<file path="config.mk">
export PLATFORM = ihp-sg13g2
export DESIGN_NAME = pc_unit
export DESIGN_NICKNAME = d
export VERILOG_FILES = /design/src/rtl/pc_unit_pkg.sv /design/src/rtl/pc_unit_npc_calc.sv /design/src/rtl/pc_unit.sv
export SDC_FILE = /design/constraint.sdc
export NUM_CORES = 1
export LEC_CHECK = 0
export ABC_CLOCK_PERIOD_IN_PS = 3550
export BUFFER_PORTS_ARGS = -buffer_cell sg13g2_buf_2
export CAP_MARGIN = 20
export CORE_MARGIN = 20
export CORE_UTILIZATION = 30
export DETAILED_ROUTE_END_ITERATION = 10
export RECOVER_POWER = 25
export SLEW_MARGIN = 10
export SYNTH_ARGS = -nofsm -noshare
export SYNTH_HDL_FRONTEND = slang
export SYNTH_SLANG_ARGS = --single-unit
</file>
<file path="constraint.sdc">
create_clock -name clk -period 3.55 [get_ports clk]
set_clock_uncertainty 0.05 [all_clocks]
set_input_delay 0.71 -clock clk [delete_from_list [all_inputs] [get_ports clk]]
set_output_delay 0.71 -clock clk [all_outputs]
set_load 0.01 [all_outputs]
</file>
<file path="src/rtl/pc_unit_pkg.sv">
// Shared definitions for the fetch-stage program counter: next-PC select
// encodings, control FSM states and the default reset/fetch base address.
package pc_unit_pkg;

    // Also the base of the instruction-memory address translation.
    localparam logic [31:0] DEFAULT_RESET_PC = 32'h0000_3000;

    typedef enum logic [1:0] {
        NPC_SEQ = 2'd0,
        NPC_BR  = 2'd1,
        NPC_J   = 2'd2,
        NPC_JR  = 2'd3
    } npc_sel_e;

    typedef enum logic {
        RUN  = 1'b0,
        HALT = 1'b1
    } state_e;

endpackage

</file>
<file path="src/rtl/pc_unit_npc_calc.sv">
// Combinational next-PC generator: selects the candidate target and checks
// that it is word aligned and inside the instruction-memory window.
import pc_unit_pkg::*;

module npc_calc #(
    parameter logic [31:0] RESET_PC = DEFAULT_RESET_PC,
    parameter int unsigned IM_DEPTH = 1024
) (
    input  logic [31:0] pc,
    input  logic [1:0]  npc_sel,
    input  logic        branch_taken,
    input  logic [15:0] imm16,
    input  logic [25:0] instr_index,
    input  logic [31:0] rs_data,
    output logic [31:0] pc_plus4,
    output logic [31:0] npc,
    output logic        target_ok
);

    // Window end is held in 33 bits so a window touching 2^32 cannot wrap.
    localparam logic [32:0] WIN_BASE = {1'b0, RESET_PC};
    localparam logic [32:0] WIN_END  = WIN_BASE + (33'(IM_DEPTH) << 2);

    logic [31:0] br_offset;
    logic [31:0] br_target;
    logic [31:0] jmp_target;

    assign pc_plus4   = pc + 32'd4;
    assign br_offset  = {{14{imm16[15]}}, imm16, 2'b00};
    assign br_target  = pc_plus4 + br_offset;
    assign jmp_target = {pc_plus4[31:28], instr_index, 2'b00};

    always_comb begin
        npc = pc_plus4;
        case (npc_sel)
            NPC_SEQ: npc = pc_plus4;
            NPC_BR:  npc = branch_taken ? br_target : pc_plus4;
            NPC_J:   npc = jmp_target;
            NPC_JR:  npc = rs_data;
            default: npc = pc_plus4;
        endcase
    end

    assign target_ok = (npc[1:0] == 2'b00)
                    && ({1'b0, npc} >= WIN_BASE)
                    && ({1'b0, npc} <  WIN_END);

endmodule

</file>
<file path="src/rtl/pc_unit.sv">
// Fetch-stage program counter: holds the PC, advances it from the decoded
// control, honours stalls and halts permanently on a rejected target.
import pc_unit_pkg::*;

module pc_unit #(
    parameter logic [31:0] RESET_PC = DEFAULT_RESET_PC,
    parameter int unsigned IM_DEPTH = 1024
) (
    input  logic        clk,
    input  logic        reset,
    input  logic [1:0]  npc_sel,
    input  logic        branch_taken,
    input  logic [15:0] imm16,
    input  logic [25:0] instr_index,
    input  logic [31:0] rs_data,
    input  logic        stall,
    output logic [31:0] pc,
    output logic [31:0] pc_plus4,
    output logic        halted,
    output logic [31:0] fault_addr,
    output logic [31:0] fetch_count
);

    state_e      state_q, state_d;
    logic [31:0] pc_q, pc_d;
    logic [31:0] fault_q, fault_d;
    logic [31:0] count_q, count_d;

    logic [31:0] npc;
    logic        target_ok;
    logic        advance;

    npc_calc #(
        .RESET_PC (RESET_PC),
        .IM_DEPTH (IM_DEPTH)
    ) u_npc_calc (
        .pc           (pc_q),
        .npc_sel      (npc_sel),
        .branch_taken (branch_taken),
        .imm16        (imm16),
        .instr_index  (instr_index),
        .rs_data      (rs_data),
        .pc_plus4     (pc_plus4),
        .npc          (npc),
        .target_ok    (target_ok)
    );

    // A stalled cycle never evaluates the target, so it can neither move nor halt.
    assign advance = (state_q == RUN) && !stall;

    always_ff @(posedge clk or posedge reset) begin
        if (reset) begin
            state_q <= RUN;
            pc_q    <= RESET_PC;
            fault_q <= 32'd0;
            count_q <= 32'd0;
        end else begin
            state_q <= state_d;
            pc_q    <= pc_d;
            fault_q <= fault_d;
            count_q <= count_d;
        end
    end

    always_comb begin
        state_d = state_q;
        if (advance && !target_ok) begin
            state_d = HALT;
        end
    end

    always_comb begin
        pc_d    = pc_q;
        fault_d = fault_q;
        count_d = count_q;
        if (advance) begin
            if (target_ok) begin
                pc_d    = npc;
                count_d = count_q + 32'd1;
            end else begin
                fault_d = npc;
            end
        end
    end

    assign pc          = pc_q;
    assign halted      = (state_q == HALT);
    assign fault_addr  = fault_q;
    assign fetch_count = count_q;

endmodule

</file>
<file path="ihp-sg13g2_excerpts/config.mk">
# Some lines of ihp-sg13g2/config.mk
# The design's config.mk overrides what is set with ?=.
export DONT_USE_CELLS += \
sg13g2_lgcp_1 \
sg13g2_sighold \
sg13g2_slgcp_1 \
sg13g2_dfrbp_2
export CORE_MARGIN ?= 17.5
export PLACE_DENSITY ?= 0.65
export MIN_ROUTING_LAYER    ?= Metal2
export MAX_ROUTING_LAYER    ?= Metal5
</file>
<file path="ihp-sg13g2_excerpts/tech.lef">
# Some lines of ihp-sg13g2/lef/sg13g2_tech.lef
LAYER Metal1
  TYPE ROUTING ;
  DIRECTION HORIZONTAL ;
  PITCH 0.42 ;
  WIDTH 0.16 ;
END Metal1
LAYER Metal2
  TYPE ROUTING ;
  DIRECTION VERTICAL ;
  PITCH 0.48 ;
  WIDTH 0.20 ;
END Metal2
LAYER Metal3
  TYPE ROUTING ;
  DIRECTION HORIZONTAL ;
  PITCH 0.42 ;
  WIDTH 0.20 ;
END Metal3
LAYER Metal4
  TYPE ROUTING ;
  DIRECTION VERTICAL ;
  PITCH 0.48 ;
  WIDTH 0.20 ;
END Metal4
LAYER Metal5
  TYPE ROUTING ;
  DIRECTION HORIZONTAL ;
  PITCH 0.42 ;
  WIDTH 0.20 ;
END Metal5
# Some lines of ihp-sg13g2/lef/sg13g2_stdcell.lef
SITE CoreSite
  CLASS CORE ;
  SIZE 0.48 BY 3.78 ;
END CoreSite
</file>
<file path="ihp-sg13g2_excerpts/setRC.tcl">
# Some lines of ihp-sg13g2/setRC.tcl
# kohm/um and pF/um, for estimates until the routed wires are extracted.
set_layer_rc -layer Metal2 -resistance 2.53519E-03 -capacitance 1.69121E-04
set_layer_rc -layer Metal3 -resistance 1.54329E-03 -capacitance 1.82832E-04
set_layer_rc -layer Metal4 -resistance 6.31424E-04 -capacitance 1.66454E-04
set_layer_rc -layer Metal5 -resistance 6.84051E-04 -capacitance 8.57431E-05
set_wire_rc -signal -resistance 2.07259E-03 -capacitance 1.73072E-04
set_wire_rc -clock -resistance 2.48603E-03 -capacitance 1.44812E-04
</file>
<file path="ihp-sg13g2_excerpts/cells.lib">
/* Parts of the Liberty data used for synthesis and timing (excerpt, values as in the source). It
   holds, for a selection of cell families, the type with the most instances after synthesis of run
   1. It also covers part of the worst setup path after synthesis of run 1. Delay tables are given
   for some arcs of that path, cut to the rows and columns near its slews and loads. Where several
   tables fit an arc's edges, the slowest sets its delay; tables that set no delay on this path are
   left out. Further tables are examples, with their first few index points only. Everything else is
   left out. */
/* ihp-sg13g2/lib/sg13g2_stdcell_typ_1p20V_25C.lib */
library (sg13g2_stdcell_typ_1p20V_25C) {
  delay_model : table_lookup;
  capacitive_load_unit (1,pf);
  leakage_power_unit : "1pW";
  time_unit : "1ns";
  voltage_unit : "1V";
  input_threshold_pct_fall : 50;
  input_threshold_pct_rise : 50;
  nom_temperature : 25;
  nom_voltage : 1.2;
  output_threshold_pct_fall : 50;
  output_threshold_pct_rise : 50;
  slew_lower_threshold_pct_fall : 20;
  slew_lower_threshold_pct_rise : 20;
  slew_upper_threshold_pct_fall : 80;
  slew_upper_threshold_pct_rise : 80;
  operating_conditions (sg13g2_stdcell_typ_1p20V_25C) {
    process : 1;
    temperature : 25;
    voltage : 1.2;
  }
  power_lut_template (POWER_7x7ds1) {
    variable_1 : input_transition_time;
    variable_2 : total_output_net_capacitance;
  }
  lu_table_template (TIMING_DELAY_7x7ds1) {
    variable_1 : input_net_transition;
    variable_2 : total_output_net_capacitance;
  }
  power_lut_template (passive_POWER_7x1ds1) {
    variable_1 : input_transition_time;
  }
  cell (sg13g2_a221oi_1) {
    area : 14.5152;
    pin (Y) {
      direction : "output";
      function : "!((A1*A2)+(B1*B2)+C1)";
      timing () {
        related_pin : "A2";
        timing_sense : negative_unate;
        timing_type : combinational;
        when : "(A1 * B1 * !B2 * !C1)";
        cell_rise (TIMING_DELAY_7x7ds1) {
          index_1 ("0.0186, 0.0966");
          index_2 ("0.001, 0.0234");
          values ( \
            "0.118621, 0.318279", \
            "0.148888, 0.349803" \
          );
        }
      }
    }
    pin (A1) {
      direction : "input";
      capacitance : 0.00296655;
    }
    pin (A2) {
      direction : "input";
      capacitance : 0.00300247;
    }
    pin (B1) {
      direction : "input";
      capacitance : 0.00292453;
    }
    pin (B2) {
      direction : "input";
      capacitance : 0.00302059;
    }
    pin (C1) {
      direction : "input";
      capacitance : 0.0028559;
    }
  }
  cell (sg13g2_buf_1) {
    area : 7.2576;
    pin (X) {
      direction : "output";
      function : "A";
      timing () {
        related_pin : "A";
        timing_sense : positive_unate;
        timing_type : combinational;
        cell_rise (TIMING_DELAY_7x7ds1) {
          index_1 ("0.0186, 0.0966, 0.174");
          index_2 ("0.001, 0.0234");
          values ( \
            "0.0497009, 0.115315", \
            "0.0829743, 0.149228", \
            "0.103788, 0.170779" \
          );
        }
      }
    }
    pin (A) {
      direction : "input";
      capacitance : 0.00226339;
    }
  }
  cell (sg13g2_dfrbpq_1) {
    area : 48.9888;
    cell_leakage_power : 510.516;
    pin (Q) {
      direction : "output";
      function : "IQ";
    }
    pin (CLK) {
      direction : "input";
      capacitance : 0.00276968;
      internal_power () {
        rise_power (passive_POWER_7x1ds1) {
          index_1 ("0.0186, 0.0966, 0.174");
          values ( \
            "0.0110468, 0.0106605, 0.0106869" \
          );
        }
      }
    }
    pin (D) {
      direction : "input";
      capacitance : 0.00141962;
    }
    pin (RESET_B) {
      direction : "input";
      capacitance : 0.00508666;
    }
    ff (IQ,IQN) {
      clear : "RESET_B'";
      clocked_on : "CLK";
      next_state : "D";
    }
  }
  cell (sg13g2_inv_1) {
    area : 5.4432;
    cell_leakage_power : 63.0032;
    pin (Y) {
      direction : "output";
      function : "!(A)";
    }
    pin (A) {
      direction : "input";
      capacitance : 0.00286745;
    }
  }
  cell (sg13g2_nand2_1) {
    area : 7.2576;
    cell_leakage_power : 81.2456;
    pin (Y) {
      direction : "output";
      function : "!(A*B)";
      internal_power () {
        related_pin : "B";
        rise_power (POWER_7x7ds1) {
          index_1 ("0.0186, 0.0966");
          index_2 ("0.001, 0.0234, 0.039");
          values ( \
            "0.00191815, 0.00206323, 0.00203896", \
            "0.00176814, 0.00192937, 0.00193448" \
          );
        }
      }
    }
    pin (A) {
      direction : "input";
      capacitance : 0.00288593;
    }
    pin (B) {
      direction : "input";
      capacitance : 0.00297812;
    }
  }
  cell (sg13g2_nand3_1) {
    area : 9.072;
    pin (Y) {
      direction : "output";
      function : "!(A*B*C)";
      timing () {
        related_pin : "C";
        timing_sense : negative_unate;
        timing_type : combinational;
        cell_fall (TIMING_DELAY_7x7ds1) {
          index_1 ("0.0186, 0.0966, 0.174");
          index_2 ("0.001, 0.0234, 0.039");
          values ( \
            "0.0571511, 0.192513, 0.285443", \
            "0.0828929, 0.223763, 0.317191", \
            "0.099889, 0.250183, 0.344842" \
          );
        }
      }
    }
    pin (A) {
      direction : "input";
      capacitance : 0.00287977;
    }
    pin (B) {
      direction : "input";
      capacitance : 0.00300949;
    }
    pin (C) {
      direction : "input";
      capacitance : 0.00297917;
    }
  }
  cell (sg13g2_nor2_1) {
    area : 7.2576;
    cell_leakage_power : 82.9235;
    pin (Y) {
      direction : "output";
      function : "!(A+B)";
    }
    pin (A) {
      direction : "input";
      capacitance : 0.00304068;
    }
    pin (B) {
      direction : "input";
      capacitance : 0.00291906;
    }
  }
  cell (sg13g2_nor4_1) {
    area : 10.8864;
    pin (Y) {
      direction : "output";
      function : "!(A+B+C+D)";
      timing () {
        related_pin : "A";
        timing_sense : negative_unate;
        timing_type : combinational;
        cell_fall (TIMING_DELAY_7x7ds1) {
          index_1 ("0.0186, 0.0966");
          index_2 ("0.001, 0.0234");
          values ( \
            "0.0294734, 0.0841917", \
            "0.0639679, 0.132061" \
          );
        }
      }
    }
    pin (A) {
      direction : "input";
      capacitance : 0.00298675;
    }
    pin (B) {
      direction : "input";
      capacitance : 0.003003;
    }
    pin (C) {
      direction : "input";
      capacitance : 0.00297233;
    }
    pin (D) {
      direction : "input";
      capacitance : 0.00283259;
    }
  }
  cell (sg13g2_o21ai_1) {
    area : 9.072;
    cell_leakage_power : 126.64;
    pin (Y) {
      direction : "output";
      function : "!((A1+A2)*B1)";
    }
    pin (A1) {
      direction : "input";
      capacitance : 0.00337155;
    }
    pin (A2) {
      direction : "input";
      capacitance : 0.0033406;
    }
    pin (B1) {
      direction : "input";
      capacitance : 0.00320963;
    }
  }
  cell (sg13g2_or3_1) {
    area : 12.7008;
    pin (X) {
      direction : "output";
      function : "(A+B+C)";
      timing () {
        related_pin : "B";
        timing_sense : positive_unate;
        timing_type : combinational;
        cell_fall (TIMING_DELAY_7x7ds1) {
          index_1 ("0.0186, 0.0966");
          index_2 ("0.001, 0.0234");
          values ( \
            "0.128107, 0.203094", \
            "0.156272, 0.231527" \
          );
        }
      }
    }
    pin (A) {
      direction : "input";
      capacitance : 0.00259423;
    }
    pin (B) {
      direction : "input";
      capacitance : 0.00252763;
    }
    pin (C) {
      direction : "input";
      capacitance : 0.00240308;
    }
  }
}
</file>
# Cells and area after synthesis of run 1, for the excerpt's cell types
[synth_cells_by_type] lib_cell="dfrbpq_1" count=97 total_area_um2=4751.9
[synth_cells_by_type] lib_cell="nand2_1" count=96 total_area_um2=696.7
[synth_cells_by_type] lib_cell="nor2_1" count=86 total_area_um2=624.2
[synth_cells_by_type] lib_cell="o21ai_1" count=74 total_area_um2=671.3
[synth_cells_by_type] lib_cell="inv_1" count=66 total_area_um2=359.3
[synth_cells_by_type] lib_cell="buf_1" count=58 total_area_um2=420.9
[synth_cells_by_type] lib_cell="nand3_1" count=42 total_area_um2=381.0
[synth_cells_by_type] lib_cell="a221oi_1" count=26 total_area_um2=377.4
[synth_cells_by_type] lib_cell="nor4_1" count=26 total_area_um2=283.0
[synth_cells_by_type] lib_cell="or3_1" count=10 total_area_um2=127.0
[synth_cells_by_type] lib_cell="types not in the excerpt (25)" count=508 total_area_um2=6419.8
[synth_cells_by_type] lib_cell="total" count=1089 total_area_um2=15112.6

# Slew, load and delay along the worst setup path after synthesis of run 1
# Ideal clock, no wire load.
[synth_path_start] path_type="input-to-reg" port_arrival_ns=0.7100
[synth_path_arcs] lib_cell="buf_1" arc="A to X" edge_in_out="rise to rise" input_slew_ns=0.0000 output_load_pF=0.0182 arc_delay_ns=0.0920 t_out_ns=0.8020
[synth_path_arcs] lib_cell="nor3_1" arc="C to Y" edge_in_out="rise to fall" input_slew_ns=0.0827 output_load_pF=0.0057 arc_delay_ns=0.0576 t_out_ns=0.8596
[synth_path_arcs] lib_cell="nor4_2" arc="B to Y" edge_in_out="fall to rise" input_slew_ns=0.0388 output_load_pF=0.0185 arc_delay_ns=0.2183 t_out_ns=1.0779
[synth_path_arcs] lib_cell="a21oi_1" arc="A2 to Y" edge_in_out="rise to fall" input_slew_ns=0.2153 output_load_pF=0.0025 arc_delay_ns=0.1067 t_out_ns=1.1846
[synth_path_arcs] lib_cell="or3_1" arc="B to X" edge_in_out="fall to fall" input_slew_ns=0.0593 output_load_pF=0.0060 arc_delay_ns=0.1596 t_out_ns=1.3441
[synth_path_arcs] lib_cell="a221oi_1" arc="A2 to Y" edge_in_out="fall to rise" input_slew_ns=0.0436 output_load_pF=0.0053 arc_delay_ns=0.1664 t_out_ns=1.5105
[synth_path_arcs] lib_cell="buf_2" arc="A to X" edge_in_out="rise to rise" input_slew_ns=0.1361 output_load_pF=0.0319 arc_delay_ns=0.1544 t_out_ns=1.6649
[synth_path_arcs] lib_cell="nor4_1" arc="A to Y" edge_in_out="rise to fall" input_slew_ns=0.0776 output_load_pF=0.0030 arc_delay_ns=0.0614 t_out_ns=1.7263
[synth_path_arcs] lib_cell="nor4_1" arc="A to Y" edge_in_out="fall to rise" input_slew_ns=0.0652 output_load_pF=0.0098 arc_delay_ns=0.2363 t_out_ns=1.9626
[synth_path_arcs] lib_cell="mux4_1" arc="S0 to X" edge_in_out="rise to fall" input_slew_ns=0.2264 output_load_pF=0.0051 arc_delay_ns=0.2868 t_out_ns=2.2495
[synth_path_arcs] lib_cell="nor2b_1" arc="A to Y" edge_in_out="fall to rise" input_slew_ns=0.0479 output_load_pF=0.0029 arc_delay_ns=0.0556 t_out_ns=2.3051
[synth_path_arcs] lib_cell="nand4_1" arc="A to Y" edge_in_out="rise to fall" input_slew_ns=0.0487 output_load_pF=0.0054 arc_delay_ns=0.1025 t_out_ns=2.4076
[synth_path_arcs] lib_cell="nor4_2" arc="D to Y" edge_in_out="fall to rise" input_slew_ns=0.0999 output_load_pF=0.0171 arc_delay_ns=0.1855 t_out_ns=2.5931
[synth_path_arcs] lib_cell="and3_1" arc="A to X" edge_in_out="rise to rise" input_slew_ns=0.2083 output_load_pF=0.0027 arc_delay_ns=0.1581 t_out_ns=2.7512
[synth_path_arcs] lib_cell="buf_2" arc="A to X" edge_in_out="rise to rise" input_slew_ns=0.0364 output_load_pF=0.0223 arc_delay_ns=0.0974 t_out_ns=2.8486
[synth_path_arcs] lib_cell="buf_4" arc="A to X" edge_in_out="rise to rise" input_slew_ns=0.0570 output_load_pF=0.0297 arc_delay_ns=0.1150 t_out_ns=2.9636
[synth_path_arcs] lib_cell="nand3_1" arc="C to Y" edge_in_out="rise to fall" input_slew_ns=0.0477 output_load_pF=0.0051 arc_delay_ns=0.0917 t_out_ns=3.0552
[synth_path_arcs] lib_cell="xnor2_1" arc="B to Y" edge_in_out="fall to fall" input_slew_ns=0.0818 output_load_pF=0.0014 arc_delay_ns=0.0997 t_out_ns=3.1549
[synth_path_end] t_arrival_ns=3.1549 required_ns=3.3764 setup_slack_ns=0.2214

==> impl_metrics.ini, run 1 <==
[status]
status = complete, but fails checks
violations = max-fanout violations

[worst_setup_path]
cp.required_ns = 3.68
reg2regPathDepth = 22
crit_arrival_ns = 3.55
critical_path.max_fanout = 8
start_kind = primary input
crit_path_start = imm16[2]
r2r-start = pc[7]$_DFFE_PP0P_
critPathKind = in2reg
cp-end-kind = register

[drt]
wl_per_cell_um = 31.8
vias = 9169
drt_iter0_drc = 512
post-route-drc-count = 0
viasPerCell = 6.35
antenna_left = 0
drt_wl_total_um = 45900
dr.pass1.iters = 5

[clocking]
htree_levels = 4
cts-root-buf = buf_8
cts-hold-fix-buffers = 0
clk_pin_slew_ns = 0.03
clk_path_buf_depth = 2
clock-sinks = 97
cts_buffers = 17
clk_latency_ns = 0.30
cts_tree = built

[floorplanning]
taps = 0
num_rows = 58
die_area_um2 = 69900
floorplan.initialDensity = 0.308
io_pins = 209
die_w_um = 264
die_height_um = 264
coreArea_um2 = 49100

[final_layout]
drive_above_1_share = 0.188
nFillCells = 3223
diodes = 0
instances_no_fill = 1444
final_area_um2 = 18700
fin_nets = 1511
final_core_util = 0.380
area_delta_synth_final_pct = 23.7

[power]
power_leakage_nw = 1990
power.density_nw_per_um2 = 157
ir_drop_uv = 4820
power_mw = 2.94

[timing]
tightest_slew_ns = 0.401
layout_setup_ws_ns = 0.128
max_freq_mhz = 292
period_share = 0.964
slew_headroom = 0.840
drv_slew = 0
drv_fanout = 1
hold_viol = 0
min_period_ns = 3.42
timing.setup.tns_ns = 0
fin_hold_ws_ns = 0.220
setup_violations = 0

[placement]
port_buffers = 208
placedCellCount = 1394
place_congestion = 0.526
hpwlAfterDp_um = 38700
placed_area_um2 = 17700
dpl_worst_slack_ns = -0.188

[global_routing]
grt_usage = 0.0842
gr-total-overflow = 0
antenna_found_initial = 0
grt_pass1_vias = 9052
grt_max_degree = 17
grt_first_pass_wirelength_um = 66500

[hold_path]
whs_path_depth = 1
min_from = fetch_count[31]$_DFFE_PP0P_
min_path_type = reg2reg

[run]
cap_violations = 0

[synth]
synth.distinct_cells = 35
synthesis.area_um2 = 15100
synthesis.nets = 1169
syn_inst = 1089
yosysSeqAreaShare = 0.314
syn_avg_cell_area_um2 = 13.9
yosysWarnings = 1
synth-seq-cells = 97
cell usage in the layout, fill, tap and decap left out, drive strengths merged, types with 33 or more instances in the layout:
| cell | count |
|---|---|
| buf | 439 |
| nand2 | 98 |
| dfrbpq | 97 |
| nor2 | 88 |
| inv | 82 |
| o21ai | 74 |
| xnor2 | 59 |
| a21oi | 58 |
| mux2 | 42 |
| nand3 | 42 |
| nor4 | 37 |
| a22oi | 35 |
| nor3 | 33 |
cell usage after synthesis (all sizes together):
| cell | count | area share |
|---|---|---|
| nand4 | 31 | 0.022 |
| nor2b | 30 | 0.018 |
| and4 | 13 | 0.012 |
| mux2 | 42 | 0.050 |
| nand3b | 7 | 0.0059 |
| nand3 | 42 | 0.025 |
| xor2 | 20 | 0.019 |
| a21oi | 58 | 0.035 |
| mux4 | 8 | 0.020 |
| or4 | 8 | 0.0077 |
| and2 | 31 | 0.019 |
| xnor2 | 59 | 0.057 |
| nor2 | 88 | 0.043 |
| buf | 99 | 0.064 |
| a22oi | 35 | 0.025 |
| nor3 | 33 | 0.023 |
| dfrbpq | 97 | 0.31 |
| a221oi | 26 | 0.025 |
| or2 | 16 | 0.0096 |
| and3 | 18 | 0.015 |
| nand2 | 98 | 0.048 |
| nand2b | 21 | 0.013 |
| nor4 | 37 | 0.035 |
| inv | 67 | 0.024 |
| or3 | 10 | 0.0084 |
| o21ai | 74 | 0.044 |
| a21o | 21 | 0.018 |
worst max-delay path, stage by stage:
cell      delay (ns)
buf_2           0.07
nor2_1          0.05
nor4_2          0.19
a22oi_1         0.11
or3_1           0.19
a221oi_1        0.16
buf_2           0.13
buf_2           0.10
buf_1           0.08
or4_1           0.10
a22oi_1         0.11
buf_8           0.11
buf_2           0.08
o21ai_1         0.09
and4_1          0.20
nand4_1         0.15
nor4_2          0.21
buf_2           0.14
and3_2          0.16
buf_8           0.10
buf_8           0.08
nand3_1         0.10
xnor2_1         0.12
cell type report:
| type | instances | area [um2] | share of cell area |
|---|---|---|---|
| Clock buffer | 17 | 749 | 0.0401 |
| Timing Repair Buffer | 422 | 3690 | 0.197 |
| Inverter | 67 | 367 | 0.0196 |
| Multi-Input combinational cell | 826 | 9060 | 0.484 |
| Sequential cell | 97 | 4750 | 0.254 |
| Clock inverter | 15 | 81.6 | 0.00437 |
power by group:
group,internal [mW],switching [mW]
Sequential,1.51,0.0198
Clock,0.688,0.372
Combinational,0.150,0.198
state kept, by name (all words and copies together), names as in the netlist:
name / flops
fetch_count: 32
pc: 32
halted: 1
fault_addr: 32
cell families (layout without fill, tap and decap cells):
logic type	Yosys count	in the layout	share of synthesized area
DFF	97	97	0.314
buffers and inverters	166	521	0.0881
AOI/OAI and AO/OA	214	214	0.147
and+or+nand+nor	483	483	0.304
xor gates and xnor gates	79	79	0.0759
muxes	50	50	0.0706
routing by layer:
metal,routed length (um),global-route usage,share of wire,vias to the layer above
Metal5,7,0,0.00015,-
Metal4,2320,0.00106,0.051,2
Metal3,21700,0.143,0.47,324
Metal2,21900,0.199,0.48,4239
Metal1,-,-,-,4604
final timing paths:
path                                                     to  slack, ns
max in group asynchronous         fault_addr[7]$_DFFE_PP0P_       1.95
worst max register to register   fetch_count[2]$_DFFE_PP0P_       0.16
min in group asynchronous        fetch_count[4]$_DFFE_PP0P_       0.76
worst min register to register  fetch_count[31]$_DFFE_PP0P_       0.22
worst max-delay path             fetch_count[2]$_DFFE_PP0P_       0.13
worst min-delay path            fetch_count[31]$_DFFE_PP0P_       0.22
repair_timing:
action | in CTS | in global routing
gates resized for setup | 0 | 14
setup buffers | 0 | 18
endpoints found under the setup margin | 0 | 93
Power figures use the tool's default switching activity.
==> inputs of run 2 (changes only) <==
SYNTH_HIERARCHICAL = 1   (was default)
==> impl_metrics.ini, run 2 <==
[status]
status = complete, but fails checks
violations = max-fanout violations

[clocking]
clk_latency_ns = 0.31
clk_pin_slew_ns = 0.03
clock-sinks = 97
cts-hold-fix-buffers = 0
htree_levels = 4
cts-root-buf = buf_8
cts_tree = built
clk_path_buf_depth = 2
cts_buffers = 17

[worst_setup_path]
path_common_cell = mux2_1
critPathBufInv = 5
crit_arrival_ns = 3.51
cp_cell_sequence = and4_2, buf_1, mux2_1, o21ai_1, a21oi_1, a21o_2, a221oi_1, buf_8, nand2b_1, a21oi_1, mux2_1, nand4_1, nor4_2, and4_2, buf_1, nand2_1, buf_4, buf_8, mux2_1
cp.required_ns = 3.67
cpPeakStageDelay_ns = 0.27
reg2regPathDepth = 19
critPathKind = reg2reg
ff2ff_setup_slack_ns = 0.16
cp-end-kind = register
r2r-end = pc[10]$_DFFE_PP0P_
crit_family = simple AND/OR/NAND/NOR gates
start_kind = register
crit_path_top_delay_cell = and4_2
critical_path.max_fanout = 8
r2r-start = pc[5]$_DFFE_PP0P_

[placement]
placed_area_um2 = 17600
port_buffers = 208
place_congestion = 0.562
dpl_worst_slack_ns = -0.166
hpwlAfterDp_um = 37000

[hold_path]
min_path_type = reg2reg
whs_path_depth = 1
min_from = fetch_count[31]$_DFFE_PP0P_
hold_end = fetch_count[31]$_DFFE_PP0P_

[final_layout]
diodes = 0
register_area_um2 = 4750
drive_above_1_share = 0.190
final_common_cell = buf_2
multi_input_area_um2 = 9080
fin_nets = 1442
nFillCells = 3190
area_delta_synth_final_pct = 24.1
final_area_um2 = 18600
final_cell_mix = 190 x buf_2, 189 x buf_1, 96 x dfrbpq_1, 84 x mux2_1, 81 x nand2_1

[timing]
layout_setup_ws_ns = 0.164
tightest_slew_ns = 0.313
fin_hold_ws_ns = 0.221
hold_viol = 0
setup_violations = 0
max_freq_mhz = 295
drv_slew = 0
period_share = 0.954
min_period_ns = 3.39
drv_fanout = 1
slew_headroom = 0.875

[synth]
syn_avg_cell_area_um2 = 14.5
synth_area_leaders = dfrbpq_1 32%, mux2_1 10%, xnor2_1 5.7%
yosysTopAreaCell = dfrbpq_1
yosysTopAreaCellShare = 0.318
synth.distinct_cells = 38
syn_inst = 1035
yosysSeqAreaShare = 0.318
synthesis.nets = 1115
synth-main-ff-cell = dfrbpq_1
synthesis.area_um2 = 15000
synth-seq-cells = 97
yosysWarnings = 4
synth_commonest_cells = 97 x dfrbpq_1, 84 x mux2_1, 82 x nor2_1
synth_most_common_cell = dfrbpq_1

[drt]
drt_iter0_drc = 573
drt_wl_total_um = 44000
post-route-drc-count = 0
viasPerCell = 6.51
antenna_left = 0
dr.pass1.iters = 5
wl_per_cell_um = 32.0
vias = 8951

[global_routing]
grt_usage = 0.0813
grt_pass1_vias = 8666
grt_max_degree = 17
gr-total-overflow = 0
grt_first_pass_wirelength_um = 64200
antenna_found_initial = 0

[floorplanning]
floorplan.initialDensity = 0.306
taps = 0
die_area_um2 = 69300
io_pins = 209
num_rows = 58
die_w_um = 263
coreArea_um2 = 48800
die_height_um = 263

[power]
power.density_nw_per_um2 = 173
ir_drop_uv = 1990
power_leakage_nw = 1980

[run]
cap_violations = 0
run 2: cell count changes in the layout (fill, tap and decap cells not counted), moves of 8 or more:
cell     change
a22oi_1     -18
nand2_1     -15
nand3_1      +9
buf_2       -17
nor2b_1     -23
and3_1       -8
buf_1        -9
a21oi_1     -19
inv_1       -13
mux2_1      +42
run 2: timing repair:
| action | 4_1_cts | 5_1_grt |
|---|---|---|
| gates resized for setup | 0 | 12 |
| endpoints found under the setup margin | 0 | 95 |
| setup buffers | 0 | 17 |
run 2: worst register-to-register path: cells and delay by family, from the launching register on:
family	cells	stage delay, ns
multiplexers	3	0.53
AO/OA/AOI/OAI	5	0.76
AND/OR/NAND/NOR	6	1.07
buffers and inverters	5	0.60
flip-flops	1	0.24
run 2: cells by family after synthesis:
group,count (synthesis),share of synthesized area
compound gates,176,0.122
xor+xnor,86,0.0834
buf+inv,147,0.0778
flops,97,0.318
mux,92,0.122
simple gates,437,0.277
run 2: power breakdown:
part           switching, mW  internal [mW]
Clock                  0.347          0.688
Sequential            0.0494           1.65
Combinational          0.251          0.231
run 2: routing by layer:
metal	vias to the layer above	wire length, um	GRT usage
Metal1	4403	-	-
Metal5	-	50	0
Metal2	4215	21600	0.195
Metal3	321	20400	0.136
Metal4	12	2040	0.000627
run 2: worst max path at each step:
stage,endpoint,slack [ns],depth (start not counted),startpoint
6_report,pc[10]$_DFFE_PP0P_,0.16,19,pc[5]$_DFFE_PP0P_
5_1_grt,pc[10]$_DFFE_PP0P_,-0.03,17,pc[9]$_DFFE_PP0P_
3_3_place_gp,fetch_count[18]$_DFFE_PP0P_,-0.09,18,imm16[1]
4_1_cts,pc[10]$_DFFE_PP0P_,0.003,18,pc[4]$_DFFE_PP0P_
3_5_place_dp,pc[10]$_DFFE_PP0P_,-0.17,19,imm16[1]
2_1_floorplan,fetch_count[26]$_DFFE_PP0P_,0.25,17,imm16[2]
run 2: cell type report:
type	instances	share of cell area
Multi-Input combinational cell	791	0.489
Clock buffer	17	0.0403
Inverter	54	0.0161
Sequential cell	97	0.256
Clock inverter	15	0.00440
Timing Repair Buffer	401	0.194
run 2: through the flow:
stage                     total power [mW]   util  std cells  TNS, ns
after global routing                  3.34  0.380       1375   -0.212
after global placement                2.21  0.360       1326    -3.37
after CTS                             3.26  0.377       1358        0
after detailed placement              2.21  0.360       1326    -9.00
after floorplan                       1.96      -       1035        0
final                                 3.22  0.380       1375        0
==> inputs of run 3 (changes only) <==
BUFFER_PORTS_ARGS = -buffer_cell sg13g2_buf_1   (was -buffer_cell sg13g2_buf_2)
CAP_MARGIN = 40   (was 20)
==> impl_metrics.ini, run 3 (same netlist as run 2, synthesis figures left out) <==
[final_layout]
final_cell_mix = 393 x buf_1, 97 x dfrbpq_1, 84 x mux2_1
fin_nets = 1469
diodes = 0
area_delta_synth_final_pct = 22.5
final_common_cell = buf_1
drive_above_1_share = 0.0606

[timing]
min_period_ns = 3.39
max_freq_mhz = 295
setup_violations = 0
hold_viol = 0
timing.setup.tns_ns = 0
tightest_slew_ns = 0.359
period_share = 0.955
layout_setup_ws_ns = 0.159
drv_fanout = 1
slew_headroom = 0.857
drv_slew = 0

[worst_setup_path]
cp.required_ns = 3.68
critPathKind = reg2reg
start_kind = register
critical_path.max_fanout = 8
crit_arrival_ns = 3.52
cp-end-kind = register

[floorplanning]
taps = 0
num_rows = 58
die_area_um2 = 69300
die_w_um = 263
die_height_um = 263
floorplan.initialDensity = 0.306
io_pins = 209
coreArea_um2 = 48800

[placement]
place_congestion = 0.562
hpwlAfterDp_um = 36900
dpl_worst_slack_ns = -0.296
port_buffers = 208

[clocking]
clk_latency_ns = 0.30
cts-hold-fix-buffers = 0
cts_tree = built
clock-sinks = 97
htree_levels = 4
clk_pin_slew_ns = 0.03
cts_buffers = 17
cts-root-buf = buf_8
clk_path_buf_depth = 2

[drt]
wl_per_cell_um = 31.5
vias = 8880
drt_iter0_drc = 574
drt_wl_total_um = 44100
dr.pass1.iters = 5
post-route-drc-count = 0
antenna_left = 0
viasPerCell = 6.33

[run]
cap_violations = 0

[status]
status = complete, but fails checks
violations = max-fanout violations

[global_routing]
grt_max_degree = 17
gr-total-overflow = 0
antenna_found_initial = 0
grt_usage = 0.0810
grt_first_pass_wirelength_um = 63900
grt_pass1_vias = 8614

[hold_path]
min_path_type = reg2reg

[power]
combinationalPowerShare = 0.143
p_switching_uw = 659
p_seq_frac = 0.530
ir_drop_uv = 3420
p_clk_frac = 0.327
power_leakage_nw = 1980
switching_share = 0.206
p_int_mw = 2.55
power.density_nw_per_um2 = 175
power_mw = 3.21
## run 3: cell types whose count changed in the layout (fill, tap and decap cells not counted), moves of 2 or more
cell,previous run,this run
buf_1,189,393
buf_8,9,6
buf_4,10,12
buf_2,190,17
buf_16,20,17
## run 3: final timing paths
check	startpoint	slack [ns]	to	cells after the start
worst max register to register	pc[4]$_DFFE_PP0P_	0.16	fault_addr[20]$_DFFE_PP0P_	23
worst min register to register	fetch_count[31]$_DFFE_PP0P_	0.22	fetch_count[31]$_DFFE_PP0P_	1
worst max-delay path	pc[4]$_DFFE_PP0P_	0.16	fault_addr[20]$_DFFE_PP0P_	23
min in group asynchronous	reset	0.72	fetch_count[22]$_DFFE_PP0P_	2
worst min-delay path	fetch_count[31]$_DFFE_PP0P_	0.22	fetch_count[31]$_DFFE_PP0P_	1
max in group asynchronous	reset	1.83	pc[10]$_DFFE_PP0P_	6
## run 3: through the flow
stage	hold slack [ns]	util	instance area [um2]	std cells
2_1_floorplan	0.213	-	15000	1035
3_3_place_gp	0.215	0.352	17200	1346
3_5_place_dp	0.219	0.352	17200	1346
4_1_cts	0.227	0.370	18100	1381
5_1_grt	0.248	0.375	18300	1402
6_report	0.221	0.375	18300	1402
## run 3: layout make-up
class	count	area, um2
Fill cell	3200	30500
Timing Repair Buffer	428	3340
Sequential cell	97	4750
Inverter	54	299
Clock buffer	17	749
Clock inverter	15	81.6
Multi-Input combinational cell	791	9100
## run 3: per-layer routing
| metal | part of all wire | up-vias | GRT usage | routed length (um) |
|---|---|---|---|---|
| Metal3 | 0.46 | 287 | 0.133 | 20200 |
| Metal5 | 0.0021 | - | 0 | 94 |
| Metal1 | - | 4444 | - | - |
| Metal4 | 0.045 | 15 | 0.00496 | 1990 |
| Metal2 | 0.49 | 4134 | 0.193 | 21800 |
## run 3: repair_timing
item	in CTS	in global routing
hold endpoints to repair	0	0
resized for setup	0	18
cloned	0	0
setup buffers	3	21
endpoints found under the setup margin	28	94
pin swaps	2	26
## run 3: power by group through the flow
stage                     Clock, mW  Combinational (mW)  Sequential (mW)
after floorplan                   0               0.230             1.73
after global routing           1.11               0.502             1.71
after detailed placement          0               0.457             1.71
after global placement            0               0.454             1.71
after CTS                      1.06               0.460             1.70
final                          1.05               0.458             1.70
## run 3: critical path, cell delays in order, from the launching register on
cell and delay (ns):
dfrbpq_1 0.21, buf_8 0.10, nand4_1 0.10, buf_4 0.14
nor4_2 0.23, buf_1 0.12, nand3_1 0.12, buf_2 0.13
nor4_2 0.20, xor2_1 0.20, buf_2 0.13, nand3_1 0.12
or4_1 0.19, o21ai_1 0.05, mux2_1 0.19, o21ai_1 0.12
nor4_2 0.06, and4_2 0.15, buf_1 0.08, buf_1 0.07
nor3_2 0.11, buf_8 0.11, buf_4 0.13, mux2_1 0.17
